--- src/rtl/vga_text_scanout.sv ---
// vga_text_scanout: raster scan of the text buffer through an 8x16 font ROM.
// Produces a 1-bit pixel stream with hsync, vsync, data-enable and a frame
// marker. All timing is derived from a pixel-rate strobe on clk48.
module vga_text_scanout #(
  parameter int unsigned PIX_DIV  = 2,
  parameter int unsigned H_ACTIVE = 640,
  parameter int unsigned H_FP     = 16,
  parameter int unsigned H_SYNC   = 96,
  parameter int unsigned H_BP     = 48,
  parameter int unsigned V_ACTIVE = 480,
  parameter int unsigned V_FP     = 10,
  parameter int unsigned V_SYNC   = 2,
  parameter int unsigned V_BP     = 33,
  parameter int unsigned COLS     = 80,
  parameter int unsigned ROWS     = 30,
  parameter logic        SYNC_POL = 1'b0
) (
  input  logic        clk48,
  input  logic        rst_n,
  output logic [13:0] text_raddr,
  input  logic [7:0]  text_rdata,
  output logic [11:0] font_addr,
  input  logic [7:0]  font_data,
  output logic        vga_hsync,
  output logic        vga_vsync,
  output logic        vga_de,
  output logic        vga_pixel,
  output logic        frame_start
);

  localparam int unsigned H_TOTAL = H_ACTIVE + H_FP + H_SYNC + H_BP;
  localparam int unsigned V_TOTAL = V_ACTIVE + V_FP + V_SYNC + V_BP;
  localparam int unsigned DIV_W   = (PIX_DIV > 1) ? $clog2(PIX_DIV) : 1;

  // Pixel-rate divider
  logic [DIV_W-1:0] div;
  logic             pix_en;

  // Raster counters
  logic [10:0] h;
  logic [9:0]  v;

  // Stage 0 decode
  logic       visible;
  logic       hs_act;
  logic       vs_act;
  logic       first_px;
  logic [7:0] col;
  logic [5:0] row;
  logic       in_range;

  // Stage 1
  logic [3:0] line1;
  logic [2:0] col1;
  logic       vis1;
  logic       hs1;
  logic       vs1;
  logic       first1;

  // Stage 2
  logic [2:0] col2;
  logic       vis2;
  logic       hs2;
  logic       vs2;
  logic       first2;

  assign pix_en = (div == DIV_W'(PIX_DIV - 1));

  // Divider counts 0..PIX_DIV-1; pix_en marks its last count
  always_ff @(posedge clk48 or negedge rst_n) begin
    if (!rst_n) begin
      div <= '0;
    end else if (pix_en) begin
      div <= '0;
    end else begin
      div <= div + 1'b1;
    end
  end

  // Horizontal and vertical position counters, advancing once per pixel
  always_ff @(posedge clk48 or negedge rst_n) begin
    if (!rst_n) begin
      h <= '0;
      v <= '0;
    end else if (pix_en) begin
      if (h == 11'(H_TOTAL - 1)) begin
        h <= '0;
        if (v == 10'(V_TOTAL - 1)) begin
          v <= '0;
        end else begin
          v <= v + 1'b1;
        end
      end else begin
        h <= h + 1'b1;
      end
    end
  end

  // Stage 0 raster decode straight from the counters
  always_comb begin
    visible  = (h < 11'(H_ACTIVE)) && (v < 10'(V_ACTIVE));
    hs_act   = (h >= 11'(H_ACTIVE + H_FP)) && (h < 11'(H_ACTIVE + H_FP + H_SYNC));
    vs_act   = (v >= 10'(V_ACTIVE + V_FP)) && (v < 10'(V_ACTIVE + V_FP + V_SYNC));
    first_px = (h == '0) && (v == '0);
    col      = h[10:3];
    row      = v[9:4];
    // Extra guard keeps the address inside the buffer even if the active
    // area were configured wider than COLS*8 or taller than ROWS*16.
    in_range = ({1'b0, col} < 9'(COLS)) && ({1'b0, row} < 7'(ROWS));
  end

  // Stage 1: issue the text-buffer read and carry glyph position forward
  always_ff @(posedge clk48 or negedge rst_n) begin
    if (!rst_n) begin
      text_raddr <= '0;
      line1      <= '0;
      col1       <= '0;
      vis1       <= 1'b0;
      hs1        <= 1'b0;
      vs1        <= 1'b0;
      first1     <= 1'b0;
    end else if (pix_en) begin
      if (visible && in_range) begin
        text_raddr <= {row, col};
      end
      line1  <= v[3:0];
      col1   <= h[2:0];
      vis1   <= visible;
      hs1    <= hs_act;
      vs1    <= vs_act;
      first1 <= first_px;
    end
  end

  // Stage 2: character code plus glyph line forms the font ROM address
  always_ff @(posedge clk48 or negedge rst_n) begin
    if (!rst_n) begin
      font_addr <= '0;
      col2      <= '0;
      vis2      <= 1'b0;
      hs2       <= 1'b0;
      vs2       <= 1'b0;
      first2    <= 1'b0;
    end else if (pix_en) begin
      font_addr <= {text_rdata, line1};
      col2      <= col1;
      vis2      <= vis1;
      hs2       <= hs1;
      vs2       <= vs1;
      first2    <= first1;
    end
  end

  // Stage 3: select the glyph bit and drive the aligned output pins
  always_ff @(posedge clk48 or negedge rst_n) begin
    if (!rst_n) begin
      vga_pixel <= 1'b0;
      vga_de    <= 1'b0;
      vga_hsync <= ~SYNC_POL;
      vga_vsync <= ~SYNC_POL;
    end else if (pix_en) begin
      vga_pixel <= vis2 ? font_data[3'd7 - col2] : 1'b0;
      vga_de    <= vis2;
      vga_hsync <= hs2 ? SYNC_POL : ~SYNC_POL;
      vga_vsync <= vs2 ? SYNC_POL : ~SYNC_POL;
    end
  end

  // Frame marker lasts exactly one clk48, the cycle after stage 3 loads (0,0)
  always_ff @(posedge clk48 or negedge rst_n) begin
    if (!rst_n) begin
      frame_start <= 1'b0;
    end else begin
      frame_start <= pix_en & first2;
    end
  end

endmodule

--- config.mk ---
export PLATFORM = asap7
export DESIGN_NAME = vga_text_scanout
export DESIGN_NICKNAME = d
export VERILOG_FILES = /design/src/rtl/vga_text_scanout.sv
export SDC_FILE = /design/constraint.sdc
export NUM_CORES = 1
export LEC_CHECK = 0
export BUFFER_PORTS_ARGS = -buffer_cell BUFx2_ASAP7_75t_R
export CORE_MARGIN = 2
export CORE_UTILIZATION = 25
export CORNER = BC
export DETAILED_ROUTE_END_ITERATION = 6
export PLACE_DENSITY_LB_ADDON = 0.15
export SLEW_MARGIN = 0
export SYNTH_ARGS = -nofsm -noshare
export SYNTH_HDL_FRONTEND = slang
export SYNTH_SLANG_ARGS = --single-unit
--- constraint.sdc ---
# times in ps, capacitances in fF
create_clock -name clk48 -period 410 [get_ports clk48]
set_input_delay 41 -clock clk48 [delete_from_list [all_inputs] [get_ports clk48]]
set_output_delay 41 -clock clk48 [all_outputs]
set_load 10 [all_outputs]
==> flow_metrics.env, run 1 <==
export IMPL_worst_slew_pin_slew_ps=160
export IMPL_dpl_cell_area_um2=57.7
export IMPL_synthArstFlopShare=1.00
export IMPL_cp_cell_sequence="INVx1 -> AND4x1 -> NAND2x1 -> OA21x2"
export IMPL_dp_hpwl_um=738
export IMPL_holdPathEnd="font_addr[4]"
export IMPL_clkTransAtPathRegs_ps=16
export IMPL_postCtsResizedCells=0
export IMPL_whs_ps=4.48
export IMPL_crit_path_max_fanout=21
export IMPL_status="complete, no violations"
export IMPL_crit_type="flop to flop"
export IMPL_wirelength_um=1050
export IMPL_core_area_um2=193
export IMPL_cp_start_kind="flop"
export IMPL_postCtsSetupRepairBufs=0
export IMPL_critPathMaxStageDelay_ps=90
export IMPL_crit_buf_inv=1
export IMPL_max_slew_margin_rel=0.500
export IMPL_fmax_mhz=3780
export IMPL_reg2reg_slack_ps=146
export IMPL_rows=51
export IMPL_start_util=0.257
export IMPL_rsz0062_at_grt="no"
export IMPL_required_ps=453
export IMPL_cts_sinks=71
export IMPL_synthCells=323
export IMPL_vias_per_cell=5.96
export IMPL_clock_latency_ps=47
export IMPL_diodes=0
export IMPL_hold_depth=2
export IMPL_fin_nets=452
export IMPL_power_mw=0.389
export IMPL_synth_area_um2=49.5
export IMPL_min_path_type="input pin to flop"
export IMPL_slew_viol_final=0
export IMPL_r2r_end="text_raddr[2]"
export IMPL_max_cap_viol_count=0
export IMPL_grt_first_pass_wirelength_um=1630
export IMPL_r2r_start="div"
export IMPL_pin_count=49
export IMPL_synth_cell_types=29
export IMPL_cts_inserted_buffers=9
export IMPL_hp_start="text_rdata[0]"
export IMPL_grt_max_degree=47
export IMPL_grt_overflow=0
export IMPL_tns_ps=0
export IMPL_die_x_um=18.1
export IMPL_cellPowerDensity_nw_per_um2=6540
export IMPL_synthFlopType="DFFASRHQNx1"
export IMPL_finalInstanceArea_um2=59.5
export IMPL_vias=3219
export IMPL_yosysSeqAreaShare=0.544
export IMPL_fill_cells=935
export IMPL_grt_pass1_vias=3029
export IMPL_r2r_cells=4
export IMPL_cts_root_buffer="BUFx4"
export IMPL_track_usage=0.0400
export IMPL_ir_drop_mv=1.77
export IMPL_min_period_ps=264
export IMPL_dr_pass1_iters=3
export IMPL_area_growth_pct=20.1
export IMPL_final_period_utilization=0.645
export IMPL_cts_tree="built"
export IMPL_yosys_register_bits=71
export IMPL_drc=0
export IMPL_drive_above_1_share=0.290
export IMPL_ctsLongestPathBuffers=2
export IMPL_gp_congestion=0.538
export IMPL_finalClockSkew_ps=2.57
export IMPL_hold_viol=0
export IMPL_cp_slowest_cell="DFFASRHQNx1"
export IMPL_finalSetupViolations=0
export IMPL_drtIter0Drc=59
export IMPL_leakage_nw=28.3
export IMPL_io_buffers=48
export IMPL_cts_hold_buf=0
export IMPL_die_area_um2=327
export IMPL_syn_avg_cell_area_um2=0.153
export IMPL_routedWlPerCell_um=1.94
export IMPL_die_height_um=18.1
export IMPL_final_cell_mix="71 x DFFASRHQNx1, 71 x TIEHIx1, 49 x BUFx2"
export IMPL_yosysWarnings=1
export IMPL_htreeDepth=3
export IMPL_ant_nets=0
export IMPL_crit_family="simple AND/OR/NAND/NOR gates"
export IMPL_cp_end_kind="flop"
export IMPL_critPathArrivalTime_ps=307
==> registers in the layout, summed over array words and instances, names as in the netlist, 3 cells and up <==
name,cells
col1,3
col2,3
font_addr,12
h,11
line1,4
text_raddr,14
v,10
==> synthesized netlist by cell type (2+ instances only) <==
cell type / number / area [um^2]
DFFASRHQNx1: 71 / 26.9
INVx1: 48 / 2.10
NAND2x1: 27 / 2.36
AND2x2: 23 / 2.01
BUFx2: 20 / 1.46
OA21x2: 17 / 1.74
AO21x1: 16 / 1.40
AOI21x1: 13 / 1.52
AND3x1: 12 / 1.05
XOR2x2: 10 / 1.60
OR3x1: 9 / 0.787
OR4x1: 9 / 0.919
OR5x1: 8 / 0.933
NOR2x1: 7 / 0.612
OA211x2: 5 / 0.583
OAI21x1: 5 / 0.583
AND4x1: 4 / 0.408
AND5x1: 3 / 0.350
XNOR2x2: 3 / 0.481
AO32x1: 2 / 0.233
NAND3x1: 2 / 0.321
OR2x2: 2 / 0.175
==> where the power goes <==
| part | switching, mW | internal, mW |
|---|---|---|
| Clock | 0.0923 | 0.101 |
| Sequential | 0.000492 | 0.168 |
| Combinational | 0.0208 | 0.00649 |
| Total | 0.114 | 0.276 |
==> final cells by class <==
type                       count  area [um^2]  share of cell area
multi-input combinational    182         18.8               0.317
sequential                    71         26.9               0.453
tap                          102         2.97              0.0500
timing repair buffer          51         3.76              0.0633
clock inverter                 2        0.146             0.00245
inverter                      48         2.10              0.0353
tie                           71         3.11              0.0522
clock buffer                  13         1.63              0.0275
==> through the flow <==
stage / worst slack (ps) / instances / util
CTS: 148 / 540 / 0.309
floorplan: 207 / 393 / -
global route: 136 / 540 / 0.309
global placement: 153 / 525 / 0.300
detailed placement: 149 / 525 / 0.300
finish: 146 / 540 / 0.309
==> per-layer routing <==
layer	GRT usage	routed length, um
M4	0.0153	68
M6	0	0
M5	0.0183	47
M7	0	0
M3	0.0738	485
M2	0.0896	443
==> how the worst max path moves through the flow <==
stage | from | endpoint | slack [ps] | depth (start not counted)
after global placement | div | text_raddr[2] | 153 | 4
after CTS | div | text_raddr[2] | 148 | 4
after detailed placement | div | text_raddr[9] | 149 | 4
after floorplan | h[1] | v[7] | 207 | 5
after global routing | div | text_raddr[2] | 136 | 4
final | div | text_raddr[2] | 146 | 4
==> worst register-to-register path, stage by stage (launching register included) <==
cell and delay, ps:
DFFASRHQNx1 90, INVx1 26, AND4x1 59, NAND2x1 54, OA21x2 32
==> logic make-up after synthesis <==
| group | Yosys count | synth area share |
|---|---|---|
| simple gates | 107 | 0.204 |
| flops | 71 | 0.544 |
| buf+inv | 69 | 0.0748 |
| compound gates | 62 | 0.135 |
| xor+xnor | 13 | 0.0421 |
| other cells | 1 | 0.000884 |
Power figures use the tool's default switching activity.
==> run 2, diff against run 1 <==
==> constraint.sdc (replaced) <==
# times in ps, capacitances in fF
create_clock -name clk48 -period 270 [get_ports clk48]
set_input_delay 27 -clock clk48 [delete_from_list [all_inputs] [get_ports clk48]]
set_output_delay 27 -clock clk48 [all_outputs]
set_load 10 [all_outputs]
==> run 2 against run 1 <==
Compared with the run above:
- first-iteration DRC count increased to 2.5 times the previous value
- worst hold slack got worse by 0.12 ps
- cell area increased by 3.1%
- routed wire length down 1.3%
- fmax up 21%
- combinational power grew 73%
- die area unchanged
- sequential cell count did not move
- sequential power up 52%
- setup slack worse by 94 ps
- power is 60% higher
- global-route usage hardly changed
- highest routed layer unchanged
==> flow_metrics.env, run 2 (synthesis gave the netlist of run 1 again) <==
export IMPL_status="complete, no violations"
export IMPL_fin_nets=473
export IMPL_die_x_um=18.1
export IMPL_pwr_share_clk=0.515
export IMPL_drtIter0Drc=149
export IMPL_htreeDepth=3
export IMPL_clock_latency_ps=47
export IMPL_pin_count=49
export IMPL_gp_congestion=0.541
export IMPL_cp_end_kind="flop"
export IMPL_cts_hold_buf=15
export IMPL_slew_viol_final=0
export IMPL_max_cap_viol_count=0
export IMPL_p_sw_mw=0.173
export IMPL_routedWlPerCell_um=1.83
export IMPL_postCtsResizedCells=0
export IMPL_dr_pass1_iters=4
export IMPL_p_int_mw=0.450
export IMPL_critPathArrivalTime_ps=252
export IMPL_reg_largest_list="text_raddr x14, font_addr x12, h x11"
export IMPL_cts_tree="built"
export IMPL_largest_reg_flops=14
export IMPL_ctsLongestPathBuffers=2
export IMPL_core_area_um2=193
export IMPL_min_path_type="input pin to asynchronous set/reset pin"
export IMPL_final_cell_mix="71 x DFFASRHQNx1, 71 x TIEHIx1, 66 x BUFx2"
export IMPL_cts_inserted_buffers=9
export IMPL_fmax_mhz=4580
export IMPL_grt_max_degree=41
export IMPL_dpl_cell_area_um2=58.1
export IMPL_reg2reg_slack_ps=51
export IMPL_die_area_um2=327
export IMPL_cts_root_buffer="BUFx4"
export IMPL_start_util=0.257
export IMPL_min_period_ps=219
export IMPL_rows=51
export IMPL_area_growth_pct=23.9
export IMPL_required_ps=303
export IMPL_diodes=0
export IMPL_top_register="text_raddr"
export IMPL_grt_pass1_vias=3056
export IMPL_seq_power_share=0.409
export IMPL_stdcell_count=562
export IMPL_vias=3324
export IMPL_postCtsSetupRepairBufs=0
export IMPL_io_buffers=48
export IMPL_cp_start_kind="flop"
export IMPL_worst_slew_pin_slew_ps=149
export IMPL_finalInstanceArea_um2=61.3
export IMPL_cts_sinks=71
export IMPL_max_slew_margin_rel=0.535
export IMPL_drive_above_1_share=0.324
export IMPL_drc=0
export IMPL_ant_nets=0
export IMPL_swShare=0.278
export IMPL_finalSetupViolations=0
export IMPL_cellPowerDensity_nw_per_um2=10200
export IMPL_die_height_um=18.1
export IMPL_crit_type="flop to flop"
export IMPL_crit_path_max_fanout=10
export IMPL_track_usage=0.0402
export IMPL_finalClockSkew_ps=2.91
export IMPL_vias_per_cell=5.91
export IMPL_leakage_nw=29.8
export IMPL_dp_hpwl_um=737
export IMPL_grt_first_pass_wirelength_um=1650
export IMPL_dp_cells=530
export IMPL_grt_overflow=0
export IMPL_rsz0062_at_grt="no"
export IMPL_final_period_utilization=0.809
export IMPL_ir_drop_mv=2.81
export IMPL_clkTransAtPathRegs_ps=17
export IMPL_combPwrFrac=0.076
export IMPL_wirelength_um=1030
export IMPL_tns_ps=0
export IMPL_hold_viol=0
==> run 2: per-layer routing <==
| layer | routed length (um) | track usage | up-vias |
|---|---|---|---|
| M7 | 0 | 0 | - |
| M6 | 0 | 0 | 0 |
| M5 | 48 | 0.0209 | 0 |
| M4 | 64 | 0.0118 | 41 |
| M3 | 479 | 0.0734 | 125 |
| M2 | 439 | 0.0917 | 1903 |
| M1 | - | - | 1255 |
==> run 2: final timing paths <==
| path | from | endpoint | cells after the start |
|---|---|---|---|
| hold reg to reg | col1[1] | col2[1] | 1 |
| min in group clk48 | text_rdata[6] | font_addr[10] | 4 |
| setup / recovery | h[1] | v[7] | 4 |
| setup reg to reg | h[1] | v[7] | 4 |
| max in group asynchronous | rst_n | text_raddr[12] | 2 |
| hold / removal | rst_n | text_raddr[9] | 1 |
==> run 2: power groups by stage <==
stage | Clock [mW] | Combinational [mW] | Sequential [mW]
3_3_place_gp | 0 | 0.0421 | 0.262
4_1_cts | 0.328 | 0.0470 | 0.255
3_5_place_dp | 0 | 0.0422 | 0.262
2_1_floorplan | 0 | 0.0237 | 0.262
6_report | 0.321 | 0.0471 | 0.255
5_1_grt | 0.339 | 0.0503 | 0.255
==> run 2: metrics by stage <==
step	total power [mW]	hold WS, ps	setup slack (ps)	util
2_1_floorplan	0.286	1.21	67.0	-
3_3_place_gp	0.304	38.7	56.7	0.302
3_5_place_dp	0.304	38.8	55.4	0.302
4_1_cts	0.630	0.391	51.7	0.318
5_1_grt	0.645	6.97	45.6	0.318
6_report	0.623	4.36	51.5	0.318
==> run 2: area by class of cell <==
class,count,area (um^2)
fill,942,131
timing repair buffer,72,5.37
tie,71,3.11
sequential,71,26.9
multi-input combinational,182,18.8
clock buffer,15,1.94
tap,102,2.97
clock inverter,1,0.0729
inverter,48,2.10
==> run 2: worst max-delay path, cell delays in order, from the launching register on <==
cell	delay, ps
DFFASRHQNx1	60
OR5x1	48
OR2x2	35
OR5x1	35
XOR2x2	25
==> run 3, diff against run 2 <==
==> constraint.sdc (replaced) <==
# times in ps, capacitances in fF
create_clock -name clk48 -period 200 [get_ports clk48]
set_input_delay 20 -clock clk48 [delete_from_list [all_inputs] [get_ports clk48]]
set_output_delay 20 -clock clk48 [all_outputs]
set_load 10 [all_outputs]
==> run 3 against run 2 <==
Compared with the run above:
- worst hold slack got worse by 0.86 ps
- utilization is 1.2 points higher
- setup slack got worse by 43 ps
- fmax rose by 14%
- largest cell class unchanged
- register-to-register slack got worse by 43 ps
- routed wire length increased by 2.9%
- clock-buffer cell count decreased by 2
- clock power grew 36%
- final cell count is 4.6% higher
- die area stayed put
- global-route usage is 0.056 points higher
- via count is 2.7% higher
==> flow_metrics.env, run 3 (synthesis gave the netlist of run 1 again) <==
export IMPL_cp_start_kind="flop"
export IMPL_tns_ps=0
export IMPL_finalSetupViolations=0
export IMPL_hold_viol=0
export IMPL_critPathArrivalTime_ps=225
export IMPL_reg_largest_list="text_raddr x14, font_addr x12, h x11"
export IMPL_reg2reg_slack_ps=9
export IMPL_dr_pass1_iters=3
export IMPL_fmax_mhz=5230
export IMPL_fill_cells=954
export IMPL_r2r_cells=4
export IMPL_dp_hpwl_um=775
export IMPL_grt_pass1_vias=3219
export IMPL_core_area_um2=193
export IMPL_max_slew_margin_rel=0.744
export IMPL_wl_m2_um=455
export IMPL_final_util=0.330
export IMPL_ctsLongestPathBuffers=2
export IMPL_r2r_start="div"
export IMPL_worst_slew_pin_slew_ps=81.9
export IMPL_dr_wl_m4_um=60
export IMPL_crit_path_max_fanout=8
export IMPL_clkTransAtPathRegs_ps=18
export IMPL_cts_sinks=71
export IMPL_drc=0
export IMPL_io_buffers=48
export IMPL_top_register="text_raddr"
export IMPL_grt_first_pass_wirelength_um=1690
export IMPL_cts_inserted_buffers=9
export IMPL_cp_cell_sequence="OR5x1 -> OR2x2 -> OR5x1 -> XOR2x2"
export IMPL_track_usage=0.0407
export IMPL_wirelength_um=1060
export IMPL_pin_count=49
export IMPL_start_util=0.257
export IMPL_leakage_nw=33.7
export IMPL_gp_congestion=0.546
export IMPL_min_path_type="input pin to asynchronous set/reset pin"
export IMPL_cp_end_kind="flop"
export IMPL_htreeDepth=3
export IMPL_min_period_ps=191
export IMPL_wl_m3_um=498
export IMPL_die_x_um=18.1
export IMPL_ant_nets=0
export IMPL_drive_above_1_share=0.360
export IMPL_routedWlPerCell_um=1.80
export IMPL_largest_reg_flops=14
export IMPL_final_period_utilization=0.956
export IMPL_clock_latency_ps=48
export IMPL_cts_tree="built"
export IMPL_cellPowerDensity_nw_per_um2=13300
export IMPL_slew_viol_final=0
export IMPL_required_ps=234
export IMPL_critPathMaxStageDelay_ps=50
export IMPL_r2r_end="v[7]"
export IMPL_grt_max_degree=41
export IMPL_die_area_um2=327
export IMPL_cp_slowest_cell="DFFASRHQNx1"
export IMPL_grt_overflow=0
export IMPL_final_cell_mix="71 x DFFASRHQNx1, 71 x TIEHIx1, 66 x BUFx2"
export IMPL_die_height_um=18.1
export IMPL_crit_type="flop to flop"
export IMPL_postCtsResizedCells=0
export IMPL_status="complete, no violations"
export IMPL_fin_nets=499
export IMPL_area_growth_pct=28.5
export IMPL_vias=3414
export IMPL_drtIter0Drc=60
export IMPL_ir_drop_mv=3.03
export IMPL_rsz0062_at_grt="no"
export IMPL_postCtsSetupRepairBufs=0
export IMPL_path_common_cell="OR5x1"
export IMPL_rows=51
export IMPL_finalClockSkew_ps=2.96
export IMPL_cts_root_buffer="BUFx4"
export IMPL_diodes=0
export IMPL_vias_per_cell=5.81
export IMPL_max_cap_viol_count=0
-- run 3: what timing repair did --
action / in CTS / in global routing
setup endpoints to repair: 0 / 0
hold buffers: 18 / 0
hold endpoints to repair: 23 / 0
-- run 3: worst max-delay path by stage --
stage | from | endpoint | slack, ps
floorplan | div | v[7] | 2
finish | div | v[7] | 9
CTS | div | v[7] | 9
detailed placement | div | v[7] | 14
global placement | h[7] | v[3] | 14
global route | div | v[7] | 2
-- run 3: layout make-up --
cell class | count | area [um^2] | share of cell area
clock buffer | 13 | 1.79 | 0.0282
clock inverter | 3 | 0.248 | 0.00390
tap | 102 | 2.97 | 0.0468
multi-input combinational | 182 | 18.8 | 0.296
sequential | 71 | 26.9 | 0.423
timing repair buffer | 98 | 7.61 | 0.120
tie | 71 | 3.11 | 0.0488
inverter | 48 | 2.10 | 0.0330
-- run 3: power breakdown --
part / switching, mW / internal [mW]
clock network: 0.198 / 0.239
registers: 0.000992 / 0.343
logic: 0.0445 / 0.0196
-- run 3: critical path: cells and delay by family (launching register included) --
family           cells  cell delay, ps
XOR/XNOR             1              25
flip-flops           1              50
AND/OR/NAND/NOR      3             101
-- run 3: per-stage QoR --
step / power (mW) / setup slack [ps] / std cells / hold slack [ps] / area, um^2
global placement: 0.411 / 14.4 / 554 / 29.0 / 60.2
finish: 0.846 / 8.89 / 588 / 3.50 / 63.6
detailed placement: 0.411 / 13.8 / 554 / 29.6 / 60.2
global route: 0.876 / 2.47 / 588 / 3.31 / 63.6
CTS: 0.857 / 8.99 / 588 / 3.53 / 63.6
floorplan: 0.386 / 1.95 / 393 / -5.79 / 52.6
-- run 3: layer usage --
layer  track usage  up-vias  part of all wire
M1               -     1307                 -
M2          0.0921     1949              0.43
M3          0.0762      113              0.47
M4          0.0139       45             0.057
M5          0.0178        0             0.043
M6               0        0                 0
M7               0        -                 0
